--- src/rtl/mag_packet_serializer_pkg.sv ---
// Shared definitions for the magnetometer packet serializer: packet geometry,
// fixed byte order and FSM state encoding.
// Optional feature macro: MAG_SER_CHECKSUM_EN (adds the CSUM state / 11th byte).
package mag_pkg;

  localparam int PKT_W     = 80;
  localparam logic [7:0] MARKER_M = 8'h4D;
  localparam int PKT_BYTES = 10;

  // LSB position of each transmitted byte, in send order
  localparam int B0_LSB = 0;   // marker
  localparam int B1_LSB = 24;  // timestamp, MSB first
  localparam int B2_LSB = 16;
  localparam int B3_LSB = 8;
  localparam int B4_LSB = 72;  // payload, MSB first
  localparam int B5_LSB = 64;
  localparam int B6_LSB = 56;
  localparam int B7_LSB = 48;
  localparam int B8_LSB = 40;
  localparam int B9_LSB = 32;

  typedef enum logic [1:0] {
    IDLE,
    SEND
`ifdef MAG_SER_CHECKSUM_EN
    , CSUM
`endif
  } state_t;

  // Byte i of the outgoing stream for packet p
  function automatic logic [7:0] pkt_byte(input logic [PKT_W-1:0] p, input logic [3:0] i);
    case (i)
      4'd0:    pkt_byte = p[B0_LSB +: 8];
      4'd1:    pkt_byte = p[B1_LSB +: 8];
      4'd2:    pkt_byte = p[B2_LSB +: 8];
      4'd3:    pkt_byte = p[B3_LSB +: 8];
      4'd4:    pkt_byte = p[B4_LSB +: 8];
      4'd5:    pkt_byte = p[B5_LSB +: 8];
      4'd6:    pkt_byte = p[B6_LSB +: 8];
      4'd7:    pkt_byte = p[B7_LSB +: 8];
      4'd8:    pkt_byte = p[B8_LSB +: 8];
      4'd9:    pkt_byte = p[B9_LSB +: 8];
      default: pkt_byte = 8'h00;
    endcase
  endfunction

  // XOR of all packet bytes (order-independent)
  function automatic logic [7:0] pkt_csum(input logic [PKT_W-1:0] p);
    logic [7:0] x;
    x = 8'h00;
    for (int k = 0; k < PKT_BYTES; k++) x ^= pkt_byte(p, 4'(k));
    return x;
  endfunction

endpackage

--- src/rtl/mag_packet_serializer_if.sv ---
// Byte-stream valid/ready channel from the serializer to the writer.
interface mag_packet_serializer_if;
  logic [7:0] byte_out;
  logic       byte_valid;
  logic       byte_ready;

  modport master (output byte_out, output byte_valid, input byte_ready);
  modport slave  (input byte_out, input byte_valid, output byte_ready);
endinterface

--- src/rtl/mag_pkt_fifo.sv ---
// DEPTH x PKT_W packet FIFO. Push when full is dropped and counted
// (saturating), with fullness judged before any same-cycle pop.
module mag_pkt_fifo
  import mag_pkg::*;
#(
  parameter int DEPTH = 4
) (
  input  logic                     clk,
  input  logic                     rst,
  input  logic                     push,
  input  logic [PKT_W-1:0]         din,
  input  logic                     pop,
  output logic [PKT_W-1:0]         dout,
  output logic                     empty,
  output logic [$clog2(DEPTH):0]   level,
  output logic [7:0]               drop_count
);
  localparam int AW = $clog2(DEPTH);

  logic [PKT_W-1:0] mem [DEPTH];
  logic [AW-1:0]    wptr, rptr;
  logic             full, push_ok, pop_ok;

  assign full    = (level == (AW+1)'(DEPTH));
  assign empty   = (level == '0);
  assign push_ok = push & ~full;
  assign pop_ok  = pop & ~empty;
  assign dout    = mem[rptr];

  // storage: contents need no reset, pointers define validity
  always_ff @(posedge clk) begin
    if (push_ok) mem[wptr] <= din;
  end

  // pointers, occupancy and drop counter
  always_ff @(posedge clk or posedge rst) begin
    if (rst) begin
      wptr       <= '0;
      rptr       <= '0;
      level      <= '0;
      drop_count <= '0;
    end else begin
      if (push_ok) wptr <= wptr + 1'b1;
      if (pop_ok)  rptr <= rptr + 1'b1;
      case ({push_ok, pop_ok})
        2'b10:   level <= level + 1'b1;
        2'b01:   level <= level - 1'b1;
        default: level <= level;
      endcase
      if (push && full && drop_count != 8'hFF) drop_count <= drop_count + 8'd1;
    end
  end
endmodule

--- src/rtl/mag_packet_serializer.sv ---
// Magnetometer packet serializer: buffers 80-bit packets and streams each as
// a fixed-order byte sequence over valid/ready.
// Optional feature macro: MAG_SER_CHECKSUM_EN appends an XOR checksum byte.
module mag_packet_serializer
  import mag_pkg::*;
#(
  parameter int DEPTH = 4
) (
  input  logic                        clk,
  input  logic                        rst,
  input  logic [PKT_W-1:0]            pkt_in,
  input  logic                        pkt_valid,
  mag_packet_serializer_if.master     byte_if,
  output logic [$clog2(DEPTH):0]      fifo_level,
  output logic [7:0]                  drop_count,
  output logic                        busy
);
  localparam logic [3:0] LAST_IDX = 4'(PKT_BYTES - 1);

  state_t           state, nstate;
  logic [PKT_W-1:0] hold, head;
  logic [3:0]       idx;
  logic             pop, empty, accept;
  logic [7:0]       cur_byte;

  mag_pkt_fifo #(.DEPTH(DEPTH)) u_fifo (
    .clk        (clk),
    .rst        (rst),
    .push       (pkt_valid),
    .din        (pkt_in),
    .pop        (pop),
    .dout       (head),
    .empty      (empty),
    .level      (fifo_level),
    .drop_count (drop_count)
  );

  assign accept = byte_if.byte_valid & byte_if.byte_ready;
  assign busy   = (state != IDLE);

`ifdef MAG_SER_CHECKSUM_EN
  assign cur_byte = (state == CSUM) ? pkt_csum(hold) : pkt_byte(hold, idx);
`else
  assign cur_byte = pkt_byte(hold, idx);
`endif

  // output only meaningful while a byte is being offered
  assign byte_if.byte_valid = (state != IDLE);
  assign byte_if.byte_out   = byte_if.byte_valid ? cur_byte : 8'h00;

  // next-state and pop decision
  always_comb begin
    nstate = state;
    pop    = 1'b0;
    case (state)
      IDLE: if (!empty) begin
        pop    = 1'b1;
        nstate = SEND;
      end
      SEND: if (accept && idx == LAST_IDX) begin
`ifdef MAG_SER_CHECKSUM_EN
        nstate = CSUM;
`else
        nstate = IDLE;
`endif
      end
`ifdef MAG_SER_CHECKSUM_EN
      CSUM: if (accept) nstate = IDLE;
`endif
      default: nstate = IDLE;
    endcase
  end

  // state, holding register and byte index
  always_ff @(posedge clk or posedge rst) begin
    if (rst) begin
      state <= IDLE;
      hold  <= '0;
      idx   <= '0;
    end else begin
      state <= nstate;
      if (pop) begin
        hold <= head;
        idx  <= '0;
      end else if (state == SEND && accept && idx != LAST_IDX) begin
        idx <= idx + 4'd1;
      end
    end
  end
endmodule

--- src/flat_wrapper.sv ---
// flat-port wrapper written by rule: the top's interface ports become plain ports
module mag_packet_serializer_flat import mag_pkg::*;
#(
  parameter int DEPTH = 4
)
  (clk, rst, pkt_in, pkt_valid, fifo_level, drop_count, busy, byte_if_byte_out, byte_if_byte_valid, byte_if_byte_ready);
  mag_packet_serializer_if byte_if_i ();
  input  logic clk;
  input  logic rst;
  input  logic [PKT_W-1:0] pkt_in;
  input  logic pkt_valid;
  output logic [$clog2(DEPTH):0] fifo_level;
  output logic [7:0] drop_count;
  output logic busy;
  output wire logic [$bits(byte_if_i.byte_out)-1:0] byte_if_byte_out;
  output wire logic [$bits(byte_if_i.byte_valid)-1:0] byte_if_byte_valid;
  input wire logic [$bits(byte_if_i.byte_ready)-1:0] byte_if_byte_ready;
  assign byte_if_byte_out = byte_if_i.byte_out;
  assign byte_if_byte_valid = byte_if_i.byte_valid;
  assign byte_if_i.byte_ready = byte_if_byte_ready;
  mag_packet_serializer #(.DEPTH(DEPTH)) u_core (.clk(clk), .rst(rst), .pkt_in(pkt_in), .pkt_valid(pkt_valid), .byte_if(byte_if_i), .fifo_level(fifo_level), .drop_count(drop_count), .busy(busy));
endmodule
--- config.mk ---
export PLATFORM = asap7
export DESIGN_NAME = mag_packet_serializer_flat
export DESIGN_NICKNAME = d
export VERILOG_FILES = /design/src/rtl/mag_packet_serializer_pkg.sv /design/src/rtl/mag_packet_serializer_if.sv /design/src/rtl/mag_pkt_fifo.sv /design/src/rtl/mag_packet_serializer.sv /design/src/flat_wrapper.sv
export SDC_FILE = /design/constraint.sdc
export NUM_CORES = 1
export LEC_CHECK = 0
export BUFFER_PORTS_ARGS = -buffer_cell BUFx3_ASAP7_75t_R
export CAP_MARGIN = 0
export CELL_PAD_IN_SITES_DETAIL_PLACEMENT = 2
export CELL_PAD_IN_SITES_GLOBAL_PLACEMENT = 2
export CORE_MARGIN = 1
export CORE_UTILIZATION = 45
export CORNER = BC
export DETAILED_ROUTE_END_ITERATION = 10
export PLACE_DENSITY = 0.93
export SLEW_MARGIN = 20
export SYNTH_ARGS = -nofsm -noshare
export SYNTH_HDL_FRONTEND = slang
export SYNTH_SLANG_ARGS = --single-unit
--- constraint.sdc ---
# times in ps, capacitances in fF
create_clock -name clk -period 640 [get_ports clk]
set_input_delay 160 -clock clk [delete_from_list [all_inputs] [get_ports clk]]
set_output_delay 160 -clock clk [all_outputs]
set_load 0.5 [all_outputs]
==> results of run 1 <==
==> placed cells by master, fill, tap and decap left out, types with 3 or more instances in the layout <==
master,count
AND2x2,114
AND3x1,69
AND4x1,3
AO21x1,345
AO21x2,10
AO221x1,44
AOI21x1,25
BUFx12,5
BUFx16f,23
BUFx2,4
BUFx3,114
BUFx6f,7
BUFx8,4
DFFASRHQNx1,100
DFFHQNx1,320
INVx1,169
NAND2x1,173
NOR2x1,205
OA211x2,87
OA21x2,111
OA222x2,6
OA22x2,10
OAI21x1,21
OR2x2,9
OR3x1,42
OR4x1,10
TIEHIx1,100
XNOR2x2,12
==> sequential cells by signal (all words and copies together), names as in the netlist <==
| register | cells |
|---|---|
| u_core.hold | 80 |
| u_core.u_fifo.level | 3 |
| u_core.u_fifo.mem | 320 |
| u_core.u_fifo.rptr | 2 |
| u_core.u_fifo.wptr | 2 |
| u_core.u_fifo.drop_count | 8 |
| u_core.idx | 4 |
| u_core.state | 1 |
==> cells by family (layout without fill, tap and decap cells) <==
group | count (synthesis) | in the layout | share of synthesized area, %
DFF | 420 | 420 | 47.58
xor gates and xnor gates | 12 | 12 | 0.6979
other | 1 | 100 | 0.01586
and+or+nand+nor | 633 | 633 | 20.28
AOI/OAI and AO/OA | 661 | 661 | 24.38
buffers and inverters | 322 | 336 | 7.042
==> final timing paths <==
path / start / end / slack, ps / depth (start not counted)
max in group asynchronous: rst / u_core.hold[78] / 392 / 3
hold / removal: u_core.hold[58] / u_core.hold[58] / 40 / 1
min in group asynchronous: rst / u_core.hold[35] / 127 / 2
hold reg to reg: u_core.hold[58] / u_core.hold[58] / 40 / 1
setup / recovery: u_core.idx[0] / byte_if_byte_out[1] / 124 / 6
setup reg to reg: u_core.state[0] / u_core.hold[75] / 266 / 6
==> synth_stat cells, drive strengths merged <==
library cell | n | area, um2
OA211 | 87 | 10.15
NAND3 | 1 | 0.1604
OAI22 | 1 | 0.1458
TIEHI | 1 | 0.04374
AND2 | 115 | 10.06
OR2 | 9 | 0.7873
AND3 | 71 | 6.328
XNOR2 | 12 | 1.925
INV | 170 | 7.450
NOR2 | 205 | 17.93
AO32 | 1 | 0.1166
OR4 | 10 | 1.021
OAI21 | 21 | 2.449
DFFASRHQN | 100 | 37.91
AND5 | 1 | 0.1166
OR3 | 42 | 3.674
OR5 | 1 | 0.1166
OA222 | 6 | 1.050
AO21 | 355 | 31.20
BUF | 152 | 11.97
AO221 | 44 | 6.415
DFFHQN | 320 | 93.31
AOI21 | 25 | 2.916
NAND2 | 175 | 15.43
AND4 | 3 | 0.3062
OA22 | 10 | 1.458
OA21 | 111 | 11.33
==> area by class of cell <==
cell class                      count  area, um2
Tap cell                          182      5.307
Multi-Input combinational cell   1306      125.3
Timing Repair Buffer              124      11.96
Sequential cell                   420      131.2
Inverter                          170      7.465
Tie cell                          100      4.374
Clock buffer                       34      8.690
Fill cell                        3746      311.1
Clock inverter                      8     0.9914
==> through the flow <==
stage | power [mW] | hold WS (ps) | cell area, um2 | setup slack (ps)
after floorplan | 4.275 | 37.17 | 280.1 | 296.4
after global placement | 4.556 | 39.29 | 284.6 | 207.4
after detailed placement | 4.619 | 39.87 | 284.6 | 202.5
after CTS | 5.364 | 40.03 | 294.3 | 124.9
after global routing | 5.542 | 40.88 | 295.3 | 111.8
final | 5.391 | 40.28 | 295.3 | 124.1
==> power groups by stage <==
| stage | clock network [mW] | registers (mW) | logic, mW |
|---|---|---|---|
| after floorplan | 0 | 2.19 | 2.08 |
| after global placement | 0 | 2.28 | 2.27 |
| after detailed placement | 0 | 2.29 | 2.32 |
| after CTS | 0.757 | 2.27 | 2.34 |
| after global routing | 0.784 | 2.29 | 2.47 |
| final | 0.755 | 2.27 | 2.37 |
==> critical path: cells and delay by family (launching register included) <==
family / cells / cell delay, ps
AO/OA/AOI/OAI: 3 / 72
buffers and inverters: 2 / 67
flip-flops: 1 / 95
AND/OR/NAND/NOR: 1 / 48
==> per-layer routing <==
metal  wire [um]  vias to the layer above  part of all wire, %
M7             0                        -                    0
M6             0                        0                    0
M5           112                        2                  1.7
M4           520                       97                  7.7
M3          3481                      863                   51
M2          2651                    10890                   39
M1             -                     6944                    -
==> out/metrics.yaml, run 1 <==
clock_tree:
  postCtsSetupRepairBufs: 0
  hold_buffers: 0
  tritoncts: "done"
  cts_resized: 0
  clock_latency_ps: 74
  cts.sinks: 420
  htreeDepth: 1
  cts_buffer_depth: 3
  ctsRootBufferMaster: "BUFx8"
  cts-buffers-inserted: 23
  path_clk_slew_ps: 14
synth:
  syn_area_um2: 275.8
  ys_warn_count: 1
  syn_inst: 2049
  postSynthAreaPerCell_um2: 0.1346
  synth_seq_cells: 420
  synthDistinctLibCells: 35
  seq_area_frac_synth_pct: 47.58
global_route:
  grt_use_m3_pct: 24.59
  first_global_vias: 18150
  track_usage_pct: 11.24
  m2_usage_pct: 26.54
  gr-usage-m4_pct: 1.742
  gr-total-overflow: 0
  grt_pass1_wl_um: 10240
  grt_max_degree: 117
  grt-busiest-layer: "M2"
pwr:
  ir_worst_vdd_mv: 6.067
  combPwrFrac_pct: 44.0
  switching_share_pct: 34.70
  power_frac_seq_pct: 42.0
  p_leak_nw: 168.9
  power_switching_mw: 1.870
  internal-power_mw: 3.520
  p_per_area_mw_per_mm2: 18260
  clkPwrFrac_pct: 14.0
routing:
  post_drt_wl_per_cell_um: 2.886
  postRouteAntennaNets: 0
  drc: 0
  drtIter0Drc: 490
  wl_um: 6765
  vias: 18790
  vias_per_cell: 8.017
  first_pass_iters: 4
cells_and_area:
  fin_util_pct: 48.70
  area_delta_synth_final_pct: 7.069
  antenna-diode-count: 0
  nets: 2229
  drive_gt1_share_pct: 24.56
  instances_no_fill: 2344
placed_design:
  routabilityCongestion: 0.5806
  dpl.hpwl_um: 4284
  portBuffers: 104
  place_inst: 2299
critical_path:
  slowest_stage: "DFFASRHQNx1"
  slowest_delay_ps: 95
  crit_chain: "INVx1 -> OR3x1 -> OA222x2 -> OA211x2 -> AOI21x1 -> BUFx3"
  worstPathRequired_ps: 480
  critPathMaxFanout: 24
  cp-end-kind: "primary output"
  cp-start-kind: "flop"
  critPathKind: "reg2out"
  cp.arrival_ps: 356
sta:
  slew_headroom_pct: 8.447
  fin_skew_ps: 10.66
  hold_violations: 0
  setup_tns_ps: 0
  period_needed_ps: 515.9
  period_share_pct: 80.62
  fmaxAchievable_mhz: 1938
  drv_slew: 0
  tightest_slew_ps: 293.0
  rsz0062_at_grt: "false"
  setup_viol: 0
die:
  coreArea_um2: 606.3
  rows: 91
  io_pins: 105
  initial_utilization_pct: 45.48
  die-area_um2: 715.8
  die_w_um: 26.76
  die_h_um: 26.76
flow_run:
  maxCapViolCount: 0
min_path:
  min-delay-path-class: "reg2reg"
outcome:
  outcome: "completed"
No activity file was read; power rests on OpenSTA's default activity.
==> inputs of run 2 (changes only) <==
CORE_UTILIZATION = 38   (was 45)
PLACE_DENSITY = 0.85   (was 0.93)
clock period = 440 ps   (was 640 ps; I/O delays follow)
==> run 2 against run 1 <==
Against the previous run: register-to-register slack worse by 140 ps; global-route usage down 1.6 points; clock skew down 2.2 ps; sequential share of layout area down 0.60 points; clock-buffer cell count down 2; final cell count up 4.0%; worst hold slack worse by 0.40 ps; setup slack worse by 110 ps; first-iteration DRC count up 0.20%; combinational power up 47%; total power up 46%; critical path type unchanged.
==> out/metrics.yaml, run 2 (same netlist as run 1, synthesis figures left out) <==
outcome:
  outcome: "completed"  # unchanged
sta:
  fmaxAchievable_mhz: 2343
  setup_tns_ps: 0  # unchanged
  fin_skew_ps: 8.463  # was 10.66 ps
  slew_headroom_pct: 15.57  # was 8.447%
  hold_violations: 0  # unchanged
  period_needed_ps: 426.8
  setup_viol: 0  # unchanged
  rsz0062_at_grt: "false"  # unchanged
  period_share_pct: 97.00
  drv_slew: 0  # unchanged
  tightest_slew_ps: 270.2  # was 293.0 ps
placed_design:
  portBuffers: 104  # unchanged
  dpl.hpwl_um: 4552  # was 4284 um
  routabilityCongestion: 0.5536  # was 0.5806
min_path:
  min-delay-path-class: "reg2reg"  # unchanged
die:
  coreArea_um2: 718.8  # was 606.3 um2
  die_w_um: 28.94  # was 26.76 um
  rows: 99  # was 91
  die-area_um2: 837.4  # was 715.8 um2
  die_h_um: 28.94  # was 26.76 um
  initial_utilization_pct: 38.36  # was 45.48%
  io_pins: 105  # unchanged
routing:
  post_drt_wl_per_cell_um: 2.810  # was 2.886 um
  postRouteAntennaNets: 0  # unchanged
  drc: 0  # unchanged
  first_pass_iters: 4  # unchanged
  vias: 18670  # was 18790
  wl_um: 6851  # was 6765 um
  drtIter0Drc: 491  # was 490
  vias_per_cell: 7.658  # was 8.017
critical_path:
  worstPathRequired_ps: 330  # was 480 ps
  crit_chain: "NAND2x1 -> OR3x1 -> OA222x2 -> AND4x1 -> AOI21x1 -> BUFx3"  # was INVx1 -> OR3x1 -> OA222x2 -> OA211x2 -> AOI21x1 -> BUFx3
  slowest_delay_ps: 72  # was 95 ps
  critPathMaxFanout: 13  # was 24
  cp-start-kind: "flop"  # unchanged
  cp-end-kind: "primary output"  # unchanged
  cp.arrival_ps: 317  # was 356 ps
  critPathKind: "reg2out"  # unchanged
  cp_num_buf_inv: 1  # was 2
  slowest_stage: "DFFASRHQNx1"  # unchanged
  crit_family: "simple AND/OR/NAND/NOR gates"  # was flip-flops
pwr:
  p_per_area_mw_per_mm2: 26210  # was 18260 mW/mm2
  internal-power_mw: 5.103  # was 3.520 mW
  p_leak_nw: 170.9  # was 168.9 nW
  switching_share_pct: 34.95  # was 34.70%
  ir_worst_vdd_mv: 7.144  # was 6.067 mV
  total_power_mw: 7.845  # was 5.391 mW
  clkPwrFrac_pct: 14.1  # was 14.0%
  power_frac_seq_pct: 41.6  # was 42.0%
  combPwrFrac_pct: 44.3  # was 44.0%
  power_switching_mw: 2.742  # was 1.870 mW
global_route:
  track_usage_pct: 9.661  # was 11.24%
  grt_pass1_wl_um: 10320  # was 10240 um
  gr-total-overflow: 0  # unchanged
  first_global_vias: 18480  # was 18150
  grt_max_degree: 117  # unchanged
flow_run:
  maxCapViolCount: 0  # unchanged
clock_tree:
  cts-buffers-inserted: 24  # was 23
  path_clk_slew_ps: 13  # was 14 ps
  cts_buffer_depth: 3  # unchanged
  tritoncts: "done"  # unchanged
  ctsRootBufferMaster: "BUFx8"  # unchanged
  cts.sinks: 420  # unchanged
  clock_latency_ps: 74  # about the same
  hold_buffers: 0  # unchanged
  htreeDepth: 1  # unchanged
cells_and_area:
  final_cell_mix: "AO21x1, DFFHQNx1, NOR2x1"  # unchanged
  area_delta_synth_final_pct: 8.523  # was 7.069%
  reg_top3: "u_core.u_fifo.mem (320), u_core.hold (80), u_core.u_fifo.drop_count (8)"  # unchanged
  nets: 2256  # was 2229
  drive_gt1_share_pct: 25.62  # was 24.56%
  top_register: "u_core.u_fifo.mem"  # unchanged
  antenna-diode-count: 0  # unchanged
  largest_reg_flops: 320  # unchanged
  layout_commonest_cell: "AO21x1"  # unchanged
[run 2: cell type report]
type	count	area, um2
tap	248	7.232
multi-input combinational	1306	125.4
sequential	420	131.2
clock inverter	12	1.166
clock buffer	32	8.544
inverter	170	7.465
fill	4204	419.6
tie	100	4.374
timing repair buffer	150	13.88
[run 2: routing by layer]
layer / part of all wire [%] / vias to the layer above / routed length (um) / global-route usage [%]
M5: 2.0 / 0 / 136 / 1.377
M6: 0 / 0 / 0 / 0
M4: 6.9 / 109 / 472 / 1.573
M1: - / 6998 / - / -
M7: 0 / - / 0 / 0
M2: 39 / 10810 / 2706 / 22.40
M3: 52 / 751 / 3536 / 21.28
[run 2: timing repair]
item | CTS | global route
gates resized for setup | 0 | 0
endpoints found under the hold margin | 0 | 0
setup buffers | 0 | 6
endpoints found under the setup margin | 0 | 2
[run 2: metrics by stage]
stage	instance area [um2]	hold slack [ps]	cells	utilization, %	setup WS (ps)
floorplan	280.1	37.17	2148	-	146.4
global placement	289.0	39.66	2388	40.21	95.47
detailed placement	289.0	39.91	2388	40.21	91.16
CTS	298.7	40.09	2432	41.56	9.414
global route	299.3	41.94	2438	41.63	0.3043
finish	299.3	39.88	2438	41.63	13.19
[run 2: worst paths after layout]
check / slack, ps / cells past startpoint / startpoint / end
max in group asynchronous: 279 / 3 / rst / u_core.hold[7]
hold reg to reg: 40 / 1 / u_core.hold[70] / u_core.hold[70]
hold / removal: 40 / 1 / u_core.hold[70] / u_core.hold[70]
setup reg to reg: 128 / 5 / u_core.u_fifo.rptr[1] / u_core.hold[2]
min in group asynchronous: 64 / 2 / rst / u_core.u_fifo.drop_count[6]
setup / recovery: 13 / 6 / u_core.idx[1] / byte_if_byte_out[5]
[run 2: power by group through the flow]
stage	registers (mW)	clock network (mW)	logic (mW)
after floorplan	3.19	0	3.03
after global placement	3.30	0	3.36
after detailed placement	3.32	0	3.43
after CTS	3.27	1.12	3.45
after global routing	3.30	1.16	3.63
final	3.26	1.11	3.48
==> inputs of run 3 (changes only) <==
ABC_AREA = 1   (was unset)
PLACE_DENSITY = 0.84   (was 0.85)
==> run 3 against run 2 <==
Against the previous run: first-iteration DRC count shrank 35%; combinational power grew 7.2%; critical path depth grew 2; clock power grew 5%; design area grew 3.6%; synthesized cell count grew 2.1%; setup slack gained 1.2 ps; worst hold slack lost 1.0 ps; critical endpoint is now byte_if_byte_out[6]; critical path type unchanged; synthesized area grew 2.9%; via count shrank 2.5%; global-route usage shrank 0.85 points.
==> out/metrics.yaml, run 3 <==
cells_and_area:
  antenna-diode-count: 0  # unchanged
  area_delta_synth_final_pct: 9.327  # was 8.523%
  top_register: "u_core.u_fifo.mem"  # unchanged
  largest_reg_flops: 320  # unchanged
  final_cell_mix: "AO21x1, NOR2x1, DFFHQNx1"  # was AO21x1, DFFHQNx1, NOR2x1
  nets: 2314  # was 2256
  drive_gt1_share_pct: 21.62  # was 25.62%
  layout_commonest_cell: "AO21x1"  # unchanged
  reg_top3: "u_core.u_fifo.mem (320), u_core.hold (80), u_core.u_fifo.drop_count (8)"  # unchanged
  nFillCells: 4334  # was 4204
global_route:
  grt_pass1_wl_um: 9865  # was 10320 um
  track_usage_pct: 8.810  # was 9.661%
  gr-total-overflow: 0  # unchanged
  grt_max_degree: 117  # unchanged
  first_global_vias: 17920  # was 18480
critical_path:
  cp.arrival_ps: 316  # was 317 ps
  crit_chain: "NOR2x1 -> NAND2x1 -> NOR2x1 -> NOR2x1 -> NAND2x1 -> NOR2x1 -> AOI21x1 -> BUFx3"  # was NAND2x1 -> OR3x1 -> OA222x2 -> AND4x1 -> AOI21x1 -> BUFx3
  cp-end-kind: "primary output"  # unchanged
  critPathMaxFanout: 12  # was 13
  critPathKind: "reg2out"  # unchanged
  timing.rr.end: "u_core.u_fifo.mem[0][15]"  # was u_core.hold[2]
  slowest_delay_ps: 60  # was 72 ps
  worstReg2RegStart: "u_core.u_fifo.level[0]"  # was u_core.u_fifo.rptr[1]
  path_common_cell: "NOR2x1"
  r2r_setup_slack_ps: 139  # was 128 ps
  reg2reg_depth: 6  # was 5
  cp-start-kind: "flop"  # unchanged
  worstPathRequired_ps: 330  # about the same
  slowest_stage: "DFFASRHQNx1"  # unchanged
  startpoint: "u_core.idx[0]"  # was u_core.idx[1]
  cp-endpoint: "byte_if_byte_out[6]"  # was byte_if_byte_out[5]
placed_design:
  portBuffers: 104  # unchanged
  preCtsSetupSlack_ps: 94.26  # was 91.16 ps
  dpl.hpwl_um: 4352  # was 4552 um
  routabilityCongestion: 0.5741  # was 0.5536
sta:
  setup_slack_ps: 14.38  # was 13.19 ps
  period_needed_ps: 425.6  # was 426.8 ps
  rsz0062_at_grt: "false"  # unchanged
  fmaxAchievable_mhz: 2350  # was 2343 MHz
  hold_violations: 0  # unchanged
  setup_viol: 0  # unchanged
  tightest_slew_ps: 168.1  # was 270.2 ps
  fin_skew_ps: 7.777  # was 8.463 ps
  period_share_pct: 96.73  # was 97.00%
  drv_slew: 0  # unchanged
  slew_headroom_pct: 47.48  # was 15.57%
  setup_tns_ps: 0  # unchanged
routing:
  wl_m3_um: 3224  # was 3536 um
  route.m4.wl_um: 333  # was 472 um
  first_pass_iters: 4  # unchanged
  wl_um: 6421  # was 6851 um
  vias_per_cell: 7.287  # was 7.658
  postRouteAntennaNets: 0  # unchanged
  post_drt_wl_per_cell_um: 2.569  # was 2.810 um
  drc: 0  # unchanged
  vias: 18210  # was 18670
  wl_m2_um: 2672  # was 2706 um
  drtIter0Drc: 317  # was 491
die:
  die_w_um: 29.32  # was 28.94 um
  die_h_um: 29.32  # was 28.94 um
  rows: 100  # was 99
  die-area_um2: 859.9  # was 837.4 um2
  initial_utilization_pct: 38.53  # was 38.36%
  io_pins: 105  # unchanged
  coreArea_um2: 736.3  # was 718.8 um2
pwr:
  p_per_area_mw_per_mm2: 26290  # was 26210 mW/mm2
  clkPwrFrac_pct: 14.4  # was 14.1%
  power_switching_mw: 3.002  # was 2.742 mW
  switching_share_pct: 36.82  # was 34.95%
  internal-power_mw: 5.151  # was 5.103 mW
  ir_worst_vdd_mv: 8.175  # was 7.144 mV
  p_leak_nw: 170.0  # was 170.9 nW
  combPwrFrac_pct: 45.8  # was 44.3%
  power_frac_seq_pct: 39.9  # was 41.6%
clock_tree:
  cts.sinks: 420  # unchanged
  htreeDepth: 1  # unchanged
  ctsRootBufferMaster: "BUFx8"  # unchanged
  clock_latency_ps: 73  # was 74 ps
  cts-buffers-inserted: 24  # unchanged
  path_clk_slew_ps: 19  # was 13 ps
  cts_buffer_depth: 3  # unchanged
  hold_buffers: 0  # unchanged
  cts_resized: 0  # unchanged
  postCtsSetupRepairBufs: 0  # unchanged
  tritoncts: "done"  # unchanged
synth:
  ys.flop_type: "DFFHQNx1"  # unchanged
  synth_compound_area_share_pct: 24.71  # was 24.38%
  synth_top_cell_area_share_pct: 32.89  # was 33.84%
  async_flop_share_pct: 23.81  # unchanged
  synth_simple_gate_area_share_pct: 22.19  # was 20.28%
  syn_inst: 2092  # was 2049
  synthAdderAreaFrac_pct: 0  # unchanged
  synthXorXnorAreaFrac_pct: 0.6218  # was 0.6979%
  yosys-top-cells-area: "DFFHQNx1, DFFASRHQNx1, AO21x1"  # unchanged
  synth_comb_area_leader: "compound AO/OA/AOI/OAI gates"  # unchanged
  synth_seq_cells: 420  # unchanged
  synthDistinctLibCells: 29  # was 35
  ys_warn_count: 1  # unchanged
  synth.largest_area_cell: "DFFHQNx1"  # unchanged
  postSynthAreaPerCell_um2: 0.1356  # was 0.1346 um2
  synth_commonest_cells: "AO21x1, NOR2x1, DFFHQNx1"  # was AO21x1, DFFHQNx1, NOR2x1
  syn_area_um2: 283.7  # was 275.8 um2
  seq_area_frac_synth_pct: 46.25  # was 47.58%
flow_run:
  maxCapViolCount: 0  # unchanged
min_path:
  min-delay-path-class: "reg2reg"  # unchanged
outcome:
  outcome: "completed"  # unchanged
==> run 3: routing by layer <==
layer / up-vias / global-route usage [%] / part of all wire (%)
M1: 7018 / - / -
M2: 10490 / 20.94 / 42
M3: 583 / 18.67 / 50
M4: 118 / 1.298 / 5.2
M5: 0 / 1.820 / 3.0
M6: 0 / 0 / 0
M7: - / 0 / 0
==> run 3: per-stage QoR <==
| step | cell area [um2] | total power [mW] | instances | hold WS, ps | util (%) |
|---|---|---|---|---|---|
| after floorplan | 288.1 | 6.471 | 2191 | 36.91 | - |
| final | 310.2 | 8.153 | 2499 | 38.85 | 42.13 |
| after global routing | 310.2 | 8.419 | 2499 | 40.58 | 42.13 |
| after detailed placement | 298.1 | 6.993 | 2445 | 38.89 | 40.49 |
| after global placement | 298.1 | 6.919 | 2445 | 38.89 | 40.49 |
| after CTS | 308.8 | 8.155 | 2489 | 39.09 | 41.94 |
==> run 3: critical path, delay by kind of cell (launching register included) <==
| family | cells | cell delay (ps) |
|---|---|---|
| buffers and inverters | 1 | 19 |
| flip-flops | 1 | 60 |
| AO/OA/AOI/OAI | 1 | 11 |
| AND/OR/NAND/NOR | 6 | 147 |
==> run 3: worst min-delay path by stage <==
| stage | slack (ps) | endpoint | start | cells past startpoint |
|---|---|---|---|---|
| after detailed placement | 39 | u_core.hold[54] | u_core.hold[54] | 1 |
| after global routing | 41 | u_core.hold[54] | u_core.hold[54] | 1 |
| after global placement | 39 | u_core.hold[54] | u_core.hold[54] | 1 |
| after CTS | 39 | u_core.hold[54] | u_core.hold[54] | 1 |
| after floorplan | 37 | u_core.hold[68] | u_core.hold[68] | 1 |
| final | 39 | u_core.hold[54] | u_core.hold[54] | 1 |
==> run 3: cell type report <==
class / count / area, um2 / share of cell area (%)
multi-input cells: 1385 / 135.0 / 43.53
flip-flops and latches: 420 / 131.2 / 42.30
repair buffers: 161 / 15.43 / 4.973
clock buffers: 37 / 9.812 / 3.163
well taps: 251 / 7.319 / 2.360
inverters: 138 / 6.109 / 1.969
tie cells: 100 / 4.374 / 1.410
clock inverters: 7 / 0.8894 / 0.2867
==> run 3: power by group through the flow <==
| stage | sequential [mW] | clock (mW) | combinational [mW] |
|---|---|---|---|
| floorplan | 3.21 | 0 | 3.27 |
| global placement | 3.28 | 0 | 3.64 |
| detailed placement | 3.30 | 0 | 3.69 |
| CTS | 3.26 | 1.18 | 3.72 |
| global route | 3.29 | 1.22 | 3.91 |
| finish | 3.25 | 1.17 | 3.73 |
==> run 3: cell families after synthesis <==
kind of cell,count (synthesis)
buffers and inverters,286
xor gates and xnor gates,11
AOI/OAI and AO/OA,703
and+or+nand+nor,671
other,1
DFF,420
